[src/rtl/mul4_gen.sv]
// Iterative multiple-of-STEP generator: latches k on start and forms k*STEP
// by adding STEP once per clock, reporting through a start/busy/done handshake.
module mul4_gen #(
  parameter int STEP  = 4,
  parameter int W_IN  = 4,
  parameter int W_OUT = 6
) (
  input  logic             clk,
  input  logic             rst,
  input  logic             start,
  input  logic [W_IN-1:0]  i,
  output logic             busy,
  output logic             done,
  output logic [W_OUT-1:0] o
);

  typedef enum logic [1:0] {
    IDLE = 2'd0,
    ADD  = 2'd1,
    DONE = 2'd2
  } state_t;

  localparam logic [W_OUT-1:0] STEP_W   = W_OUT'(STEP);
  localparam logic [W_IN-1:0]  CNT_ZERO = {W_IN{1'b0}};
  localparam logic [W_IN-1:0]  CNT_ONE  = W_IN'(1);
  localparam logic [W_OUT-1:0] ACC_ZERO = {W_OUT{1'b0}};

  state_t           state_q;
  logic [W_IN-1:0]  cnt_q;
  logic [W_OUT-1:0] acc_q;
  logic [W_OUT-1:0] o_q;
  logic             busy_q;
  logic             done_q;

  // Control FSM; busy/done are registered together with the state they decode.
  always_ff @(posedge clk) begin
    if (rst) begin
      state_q <= IDLE;
      cnt_q   <= CNT_ZERO;
      acc_q   <= ACC_ZERO;
      o_q     <= ACC_ZERO;
      busy_q  <= 1'b0;
      done_q  <= 1'b0;
    end else begin
      case (state_q)
        IDLE: begin
          if (start) begin
            cnt_q   <= i;
            acc_q   <= ACC_ZERO;
            state_q <= ADD;
            busy_q  <= 1'b1;
            done_q  <= 1'b0;
          end else begin
            state_q <= IDLE;
            busy_q  <= 1'b0;
            done_q  <= 1'b0;
          end
        end
        ADD: begin
          // Decrement only while non-zero, so cnt can never underflow.
          if (cnt_q == CNT_ZERO) begin
            o_q     <= acc_q;
            state_q <= DONE;
            busy_q  <= 1'b0;
            done_q  <= 1'b1;
          end else begin
            acc_q   <= acc_q + STEP_W;
            cnt_q   <= cnt_q - CNT_ONE;
            state_q <= ADD;
            busy_q  <= 1'b1;
            done_q  <= 1'b0;
          end
        end
        DONE: begin
          state_q <= IDLE;
          busy_q  <= 1'b0;
          done_q  <= 1'b0;
        end
        default: begin
          state_q <= IDLE;
          busy_q  <= 1'b0;
          done_q  <= 1'b0;
        end
      endcase
    end
  end

  assign busy = busy_q;
  assign done = done_q;
  assign o    = o_q;

endmodule
[config.mk]
export PLATFORM = asap7
export DESIGN_NAME = mul4_gen
export DESIGN_NICKNAME = d
export VERILOG_FILES = /design/src/rtl/mul4_gen.sv
export SDC_FILE = /design/constraint.sdc
export NUM_CORES = 1
export LEC_CHECK = 0
export BUFFER_PORTS_ARGS = -buffer_cell BUFx2_ASAP7_75t_R
export CORE_MARGIN = 1
export CORE_UTILIZATION = 60
export CORNER = TC
export CTS_BUF_LIST = BUFx8_ASAP7_75t_R
export DETAILED_ROUTE_END_ITERATION = 7
export MAX_ROUTING_LAYER = M5
export PLACE_DENSITY = 0.86
export SYNTH_ARGS = -nofsm -noshare
export SYNTH_HDL_FRONTEND = slang
export SYNTH_SLANG_ARGS = --single-unit
[constraint.sdc]
# times in ps, capacitances in fF
create_clock -name clk -period 530 [get_ports clk]
set_clock_uncertainty 15 [all_clocks]
set_input_delay 79.5 -clock clk [delete_from_list [all_inputs] [get_ports clk]]
set_output_delay 79.5 -clock clk [all_outputs]
set_load 2 [all_outputs]
==> results_dict.tcl, run 1 <==
set metrics [dict create \
    ys_ff_latch 15 \
    first_pass_iters 2 \
    die_h_um 6.22 \
    reg2reg_setup_slack_ps 275 \
    p_sw_frac 0.283 \
    endpoint "busy" \
    cts_setup_buffers 0 \
    power_w 0.0000973 \
    maxCapViolations 0 \
    area_growth_pct 19.4 \
    r2r-end "o[5]" \
    internal-power_w 0.0000697 \
    grt_max_degree 11 \
    wl_m4_um 21 \
    globalplace.congestion 0.514 \
    peakVddDrop_v 0.00235 \
    worstHoldPathType "input port to register" \
    overflow 0 \
    critPathLaunchType "register" \
    clock_power_share 0.319 \
    outcome "finished clean" \
    cp_data_required_time_ps 436 \
    cp-end-kind "output pin" \
    clk_latency_ps 44 \
    final_cell_mix "INVx1, DFFHQNx1, BUFx2, NAND2x1, AO21x1" \
    initial_core_util 0.634 \
    setup_viol 0 \
    io_buffers 12 \
    rr_worst_depth 4 \
    layout_commonest_cell "INVx1" \
    slew_headroom 0.715 \
    ant_nets 0 \
    m2_length_um 67 \
    whs_ps 49.3 \
    hpwl_um 126 \
    worstPathMaxFanout 5 \
    cts-root-buf "BUFx8" \
    drt-vias-per-instance 5.98 \
    synth.top_cells.by_area "DFFHQNx1, INVx1, NAND2x1" \
    numCtsBuffers 3 \
    fin_crit_ps 256 \
    dp.cells 124 \
    core_area_um2 16.8 \
    hold_buffers 0 \
    wl_m3_um 81 \
    drive_above_1_share 0.316 \
    drv_slew 0 \
    cts.sink_count 15 \
    yosys.area.top_type_share 0.410 \
    finish.utilization 0.757 \
    p_switching_w 0.0000275 \
    synth_area_um2 10.7 \
    die_area_um2 38.7 \
    seqPwrFrac 0.447 \
    cts.clk_slew.worst_paths_ps 14 \
    p_per_area_nw_per_um2 7630 \
    grt_pass1_vias 695 \
    diodes 0 \
    period_share 0.483 \
    cts_tree "done" \
    drtIter0Drc 14 \
    fin_tns_setup_ps 0 \
    syn_avg_cell_area_um2 0.126 \
    static-leakage-power_nw 10.2 \
    grt_first_pass_wirelength_um 296 \
    ctsHtreeMaxLevel 1 \
    setup.worst_path.class "register to output pin" \
    rows 15 \
    reg2reg_from "cnt_q[0]" \
    synth_top_area_cell "DFFHQNx1" \
    tightest_slew_ps 91.2 \
    die_x_um 6.22 \
    pwr-share-comb 0.234 \
    cp-startpoint "state_q[0]" \
    pin_count 15 \
    cts-resized-gates 0 \
    drt-total-wl_um 179 \
    rsz0062_at_grt "false" \
    ys_seq_area_frac 0.410 \
    instances_no_fill 128 \
    fmax_mhz 3910 \
    layout.nets 106 \
    cp.arrival_ps 162 \
    wl_per_cell_um 1.40 \
    synth_warnings 1 \
    vias 765 \
    hold_violations 0 \
    ys_types 25 \
    grt_usage 0.0867 \
    route.detailed.drc 0 \
    syn_inst 85 \
    cts_buffer_depth 2 \
]
==> flip-flops by register name, indices dropped and copies added (netlist names) <==
register / flops
acc_q: 4
cnt_q: 4
o: 4
state_q: 2
done: 1
==> worst max-delay path, stage by stage (launching register included) <==
cell	delay [ps]
DFFHQNx1	68
INVx2	23
BUFx2	26
==> cells in the mapped netlist (all sizes together) <==
master and number:
AND2 3, AND3 2, AND4 2, AO21 6, AO22 1, AO32 4, AOI211 2, AOI221 1
BUF 4, DFFHQN 15, INV 17, NAND2 7, NAND3 1, NOR2 5, OA21 1, OA211 5
OA31 1, OAI21 3, OR2 1, OR3 2, OR4 1, TIELO 1
==> worst min path at each step <==
| stage | startpoint | end | slack [ps] | depth (start not counted) |
|---|---|---|---|---|
| after floorplan | acc_q[4] | acc_q[4] | 53 | 2 |
| after global placement | acc_q[4] | acc_q[4] | 56 | 2 |
| after detailed placement | acc_q[4] | acc_q[4] | 56 | 2 |
| after CTS | rst | cnt_q[0] | 49 | 2 |
| after global routing | rst | cnt_q[0] | 51 | 2 |
| final | rst | cnt_q[0] | 49 | 2 |
==> power groups by stage <==
| stage | sequential [W] | combinational [W] | clock [W] |
|---|---|---|---|
| after floorplan | 0.0000439 | 0.0000192 | 0 |
| after global placement | 0.0000443 | 0.0000223 | 0 |
| after detailed placement | 0.0000444 | 0.0000225 | 0 |
| after CTS | 0.0000435 | 0.0000227 | 0.0000312 |
| after global routing | 0.0000437 | 0.0000240 | 0.0000325 |
| final | 0.0000435 | 0.0000228 | 0.0000310 |
==> per-layer routing <==
| metal | up-vias | share of wire | GRT usage |
|---|---|---|---|
| M1 | 310 | - | - |
| M2 | 399 | 0.37 | 0.143 |
| M3 | 46 | 0.45 | 0.115 |
| M4 | 10 | 0.12 | 0.0301 |
| M5 | 0 | 0.050 | 0.0428 |
| M6 | 0 | 0 | - |
| M7 | - | 0 | - |
==> logic make-up (layout without fill, tap and decap cells) <==
logic type,after synthesis,count (layout),synth area share
compound gates,24,24,0.276
other cells,1,2,0.00410
buf+inv,21,33,0.0984
flops,15,15,0.410
simple gates,24,24,0.212
==> through the flow <==
stage                     area (um^2)  worst slack, ps
after CTS                        12.7              274
after global routing             12.7              267
after detailed placement         12.2              267
final                            12.7              274
after global placement           12.2              270
after floorplan                  10.7              288
==> area by class of cell <==
type / instances / area [um^2]
Clock buffer: 3 / 0.525
Clock inverter: 1 / 0.0437
Fill cell: 93 / 4.10
Inverter: 17 / 0.758
Multi-Input combinational cell: 48 / 5.21
Sequential cell: 15 / 4.37
Tap cell: 30 / 0.875
Tie cell: 2 / 0.0875
Timing Repair Buffer: 12 / 0.875
Note: power is estimated with default switching activity, not from simulation.
==> run 2: changes to the inputs <==
- CORE_UTILIZATION: 60 -> 51
- PLACE_DENSITY: 0.86 -> 0.78
- clock period: 530 -> 208 ps (I/O delays scaled with it)
==> run 2 against run 1 <==
Against the previous run: the run now ends with setup timing unresolved; sequential share of layout area decreased by 6.3 points; die area increased by 12%; first-iteration DRC count decreased by 29%.
==> results_dict.tcl, run 2 (same netlist as run 1, synthesis figures left out) <==
set metrics [dict create \
    outcome "finished, violations left" \
    violations "setup timing" \
    cp_data_required_time_ps 225 \
    route.detailed.drc 0 \
    grt_max_degree 11 \
    rows 16 \
    drv_slew 0 \
    core_area_um2 19.6 \
    path_buf_inv 0 \
    hpwl_um 148 \
    fin_crit_ps 225 \
    io_buffers 12 \
    drive_above_1_share 0.492 \
    cts.sink_count 15 \
    die_h_um 6.57 \
    layout_commonest_cell "BUFx3" \
    wl_per_cell_um 1.42 \
    die_x_um 6.57 \
    topRoutingLayerUsed "M5" \
    globalplace.congestion 0.498 \
    setup.worst_path.class "register to register" \
    fmax_mhz 4450 \
    drt-total-wl_um 222 \
    pin_count 15 \
    final-seq-area_um2 4.37 \
    critPathSlowestCell "DFFHQNx1" \
    vias 886 \
    wl_m4_um 17 \
    p_per_area_nw_per_um2 18200 \
    cts-root-buf "BUFx8" \
    layout.nets 132 \
    setup_viol 14 \
    drtIter0Drc 10 \
    diodes 0 \
    rsz0062_at_grt "true" \
    critPathLaunchType "register" \
    initial_core_util 0.545 \
    ant_nets 0 \
    tightest_slew_ps 57.8 \
    hold_path.startpoint "rst" \
    cts_tree "done" \
    setup_slack_ps -16.7 \
    static-leakage-power_nw 14.7 \
    worstPathMaxFanout 5 \
    period_share 1.08 \
    slew_headroom 0.820 \
    wl_m3_um 106 \
    final_cell_mix "BUFx3, INVx1, DFFHQNx1, BUFx2, AO21x1" \
    rr_worst_depth 4 \
    dp_slack_ps -31.0 \
    overflow 0 \
    worstHoldPathType "input port to register" \
    peakVddDrop_v 0.00561 \
    num-fill-cells 92 \
    grt_pass1_vias 871 \
    clk_latency_ps 44 \
    cts_buffer_depth 2 \
    m2_length_um 87 \
    power_w 0.000285 \
    cp-startpoint "cnt_q[1]" \
    cp-end-kind "register" \
    crit_chain "AND4x2 > OA31x2 > AO21x1 > AND3x2" \
    multi_input_area_um2 5.60 \
    die_area_um2 43.2 \
    reg2reg_from "cnt_q[1]" \
    hold_violations 0 \
    grt_usage 0.0901 \
    critical_path.max_stage_delay_ps 64 \
    cp.arrival_ps 242 \
    grt_first_pass_wirelength_um 373 \
    ctsHtreeMaxLevel 1 \
    hold_path_depth 3 \
    critPathTopFamily "simple AND/OR/NAND/NOR gates" \
    area_growth_pct 46.2 \
    maxCapViolations 0 \
    cts.clk_slew.worst_paths_ps 13 \
    drt-vias-per-instance 5.68 \
    numCtsBuffers 3 \
    path_depth 4 \
    first_pass_iters 4 \
    fin_tns_setup_ps -151 \
]
[run 2: metrics by stage]
step | instances | utilization | hold WS [ps] | cell area (um^2)
after floorplan | 86 | - | 28.8 | 10.8
after global placement | 142 | 0.699 | 35.8 | 13.7
after detailed placement | 142 | 0.699 | 36.9 | 13.7
after CTS | 155 | 0.783 | 5.76 | 15.3
after global routing | 156 | 0.796 | 6.88 | 15.6
final | 156 | 0.796 | 5.33 | 15.6
[run 2: worst paths after layout]
kind,end,slack [ps]
worst max-delay path,acc_q[4],-17
worst min-delay path,done,5
worst max register to register,acc_q[4],-17
worst min register to register,acc_q[5],60
[run 2: worst reg2reg max path, delay by kind of cell, from the launching register on]
| kind | cells | stage delay, ps |
|---|---|---|
| and+or+nand+nor | 2 | 76 |
| DFF | 1 | 64 |
| AOI/OAI and AO/OA | 2 | 58 |
[run 2: layer usage]
metal | vias up | global-route usage
M3 | 52 | 0.132
M5 | 0 | 0.0284
M2 | 455 | 0.155
M7 | - | -
M6 | 0 | -
M4 | 14 | 0.0228
M1 | 365 | -
[run 2: where the power goes]
part           switching [W]  internal (W)
clock network      0.0000287     0.0000498
registers         0.00000769      0.000100
logic              0.0000442     0.0000538
[run 2: repair_timing]
action,4_1_cts,5_1_grt
gates cloned,1,0
resized for setup,7,3
setup buffers,7,1
hold endpoints to repair,1,0
pin swaps,4,2
setup endpoints to repair,13,14
hold buffers,1,0
[run 2: final cells by class]
class | count | share of cell area
multi-input cells | 49 | 0.359
flip-flops and latches | 15 | 0.280
repair buffers | 37 | 0.207
well taps | 32 | 0.0598
inverters | 17 | 0.0514
clock buffers | 3 | 0.0336
tie cells | 2 | 0.00561
clock inverters | 1 | 0.00280
==> run 3: changes to the inputs <==
- GPL_TIMING_DRIVEN: unset -> 0
==> run 3 against run 2 <==
Against the previous run: the run still ends with setup timing unresolved; sequential cell count is the same; sequential power is essentially flat; hold slack lost 4.8 ps; utilization shrank 1.3 points; design area shrank 1.7%; combinational power shrank 2.4%; critical endpoint is now o[5]; wire length grew 9.0%; via count grew 0.11%; non-clock buffer count shrank 3; register-to-register slack lost 4 ps; die area is the same; global-route usage grew 0.17 points.
==> results_dict.tcl, run 3 (same netlist as run 1, synthesis figures left out) <==
set metrics [dict create \
    globalplace.congestion 0.514 \
    worstHoldPathType "input port to register" \
    cp-end-kind "register" \
    setup_viol 16 \
    die_area_um2 43.2 \
    vias 887 \
    drt-total-wl_um 242 \
    fmax_mhz 4360 \
    core_area_um2 19.6 \
    seqPwrFrac 0.382 \
    ant_nets 0 \
    layout_commonest_cell "BUFx3" \
    rows 16 \
    die_x_um 6.57 \
    fin_tns_setup_ps -214 \
    cts_buffer_depth 2 \
    clock_power_share 0.280 \
    fin_crit_ps 229 \
    tightest_slew_ps 63.4 \
    overflow 0 \
    setup.worst_path.class "register to register" \
    drv_slew 0 \
    grt_usage 0.0918 \
    area_growth_pct 43.7 \
    pwr-share-comb 0.338 \
    static-leakage-power_nw 14.1 \
    violations "setup timing" \
    num-fill-cells 92 \
    wl_per_cell_um 1.58 \
    outcome "finished, violations left" \
    slew_headroom 0.802 \
    drt-vias-per-instance 5.80 \
    period_share 1.10 \
    hpwl_um 131 \
    route.detailed.drc 0 \
    die_h_um 6.57 \
    setup_slack_ps -21.1 \
    initial_core_util 0.545 \
    fin_area_um2 15.3 \
    numCtsBuffers 3 \
    rsz0062_at_grt "true" \
    grt_max_degree 11 \
    final_cell_mix "BUFx3, INVx1, BUFx2, DFFHQNx1, AO21x1" \
    first_pass_iters 3 \
    critPathLaunchType "register" \
    ctsHtreeMaxLevel 1 \
    maxCapViolations 0 \
    internal-power_w 0.000201 \
    drtIter0Drc 25 \
    layout.nets 129 \
    cts_tree "done" \
    finish.utilization 0.783 \
    grt_pass1_vias 849 \
    p_sw_frac 0.289 \
    pin_count 15 \
    p_switching_w 0.0000818 \
    diodes 0 \
    cp.arrival_ps 246 \
    worstPathMaxFanout 5 \
    cts-root-buf "BUFx8" \
    whs_ps 0.532 \
    grt_first_pass_wirelength_um 372 \
    hold_buffers 0 \
    peakVddDrop_v 0.00672 \
    io_buffers 11 \
    cp_data_required_time_ps 225 \
    placed_area_um2 12.5 \
    cts.sink_count 15 \
    hold_violations 0 \
    p_per_area_nw_per_um2 18500 \
    clk_latency_ps 44 \
    cts.clk_slew.worst_paths_ps 13 \
    drive_above_1_share 0.488 \
]
-- run 3: cell count changes in the layout (fill, tap and decap cells not counted) --
| cell | before | now |
|---|---|---|
| BUFx2 | 12 | 14 |
| DFFHQNx2 | 0 | 1 |
| BUFx4f | 0 | 1 |
| INVx2 | 1 | 2 |
| NOR2x1 | 4 | 5 |
| BUFx6f | 3 | 2 |
| NOR2x2 | 1 | 0 |
| NAND3x2 | 0 | 1 |
| BUFx3 | 22 | 17 |
| NAND3x1 | 1 | 0 |
| INVx4 | 1 | 0 |
| DFFHQNx1 | 15 | 14 |
-- run 3: final cells by class --
| type | count | area (um^2) | area share |
|---|---|---|---|
| sequential | 15 | 4.39 | 0.286 |
| timing repair buffer | 30 | 2.55 | 0.166 |
| clock buffer | 3 | 0.525 | 0.0342 |
| clock inverter | 1 | 0.0437 | 0.00285 |
| tie | 2 | 0.0875 | 0.00570 |
| tap | 32 | 0.933 | 0.0608 |
| inverter | 17 | 0.773 | 0.0504 |
| multi-input combinational | 49 | 5.67 | 0.370 |
| buffer | 4 | 0.365 | 0.0238 |
-- run 3: through the flow --
| stage | instances | total power [W] | worst slack (ps) |
|---|---|---|---|
| 2_1_floorplan | 86 | 0.000162 | -30.8 |
| 3_3_place_gp | 129 | 0.000173 | -40.9 |
| 3_5_place_dp | 129 | 0.000173 | -43.4 |
| 4_1_cts | 148 | 0.000272 | -19.3 |
| 5_1_grt | 153 | 0.000290 | -30.3 |
| 6_report | 153 | 0.000283 | -21.1 |
-- run 3: repair_timing --
item	4_1_cts	5_1_grt
pin swaps	2	6
cloned	1	1
setup buffers	14	4
resized for setup	4	4
endpoints found under the setup margin	11	15
-- run 3: power groups by stage --
stage	Combinational (W)	Clock, W	Sequential, W
global route	0.0000992	0.0000818	0.000109
detailed placement	0.0000602	0	0.000113
floorplan	0.0000502	0	0.000112
finish	0.0000957	0.0000792	0.000108
CTS	0.0000844	0.0000785	0.000109
global placement	0.0000597	0	0.000113
-- run 3: path summary, 6_finish.rpt --
path              startpoint  endpoint  slack [ps]  cells past startpoint
setup / recovery    cnt_q[0]      o[5]         -21                      6
hold / removal          i[0]  cnt_q[0]         0.5                      3
setup reg to reg    cnt_q[0]      o[5]         -21                      6
hold reg to reg     acc_q[4]  acc_q[4]          56                      2
-- run 3: critical path, stage by stage, from the launching register on --
cell and delay, ps:
DFFHQNx1 60, BUFx3 27, NAND2x2 10, OR4x1 43, BUFx6f 25, NAND2x1 10
OA211x2 27
-- run 3: routing by layer --
layer  wire [um]  vias up  part of all wire  global-route usage
M2            91      463              0.38               0.158
M7             0        -                 0                   -
M1             -      358                 -                   -
M5             9        0             0.037              0.0233
M3           120       55              0.50               0.133
M4            21       11             0.087              0.0297
M6             0        0                 0                   -
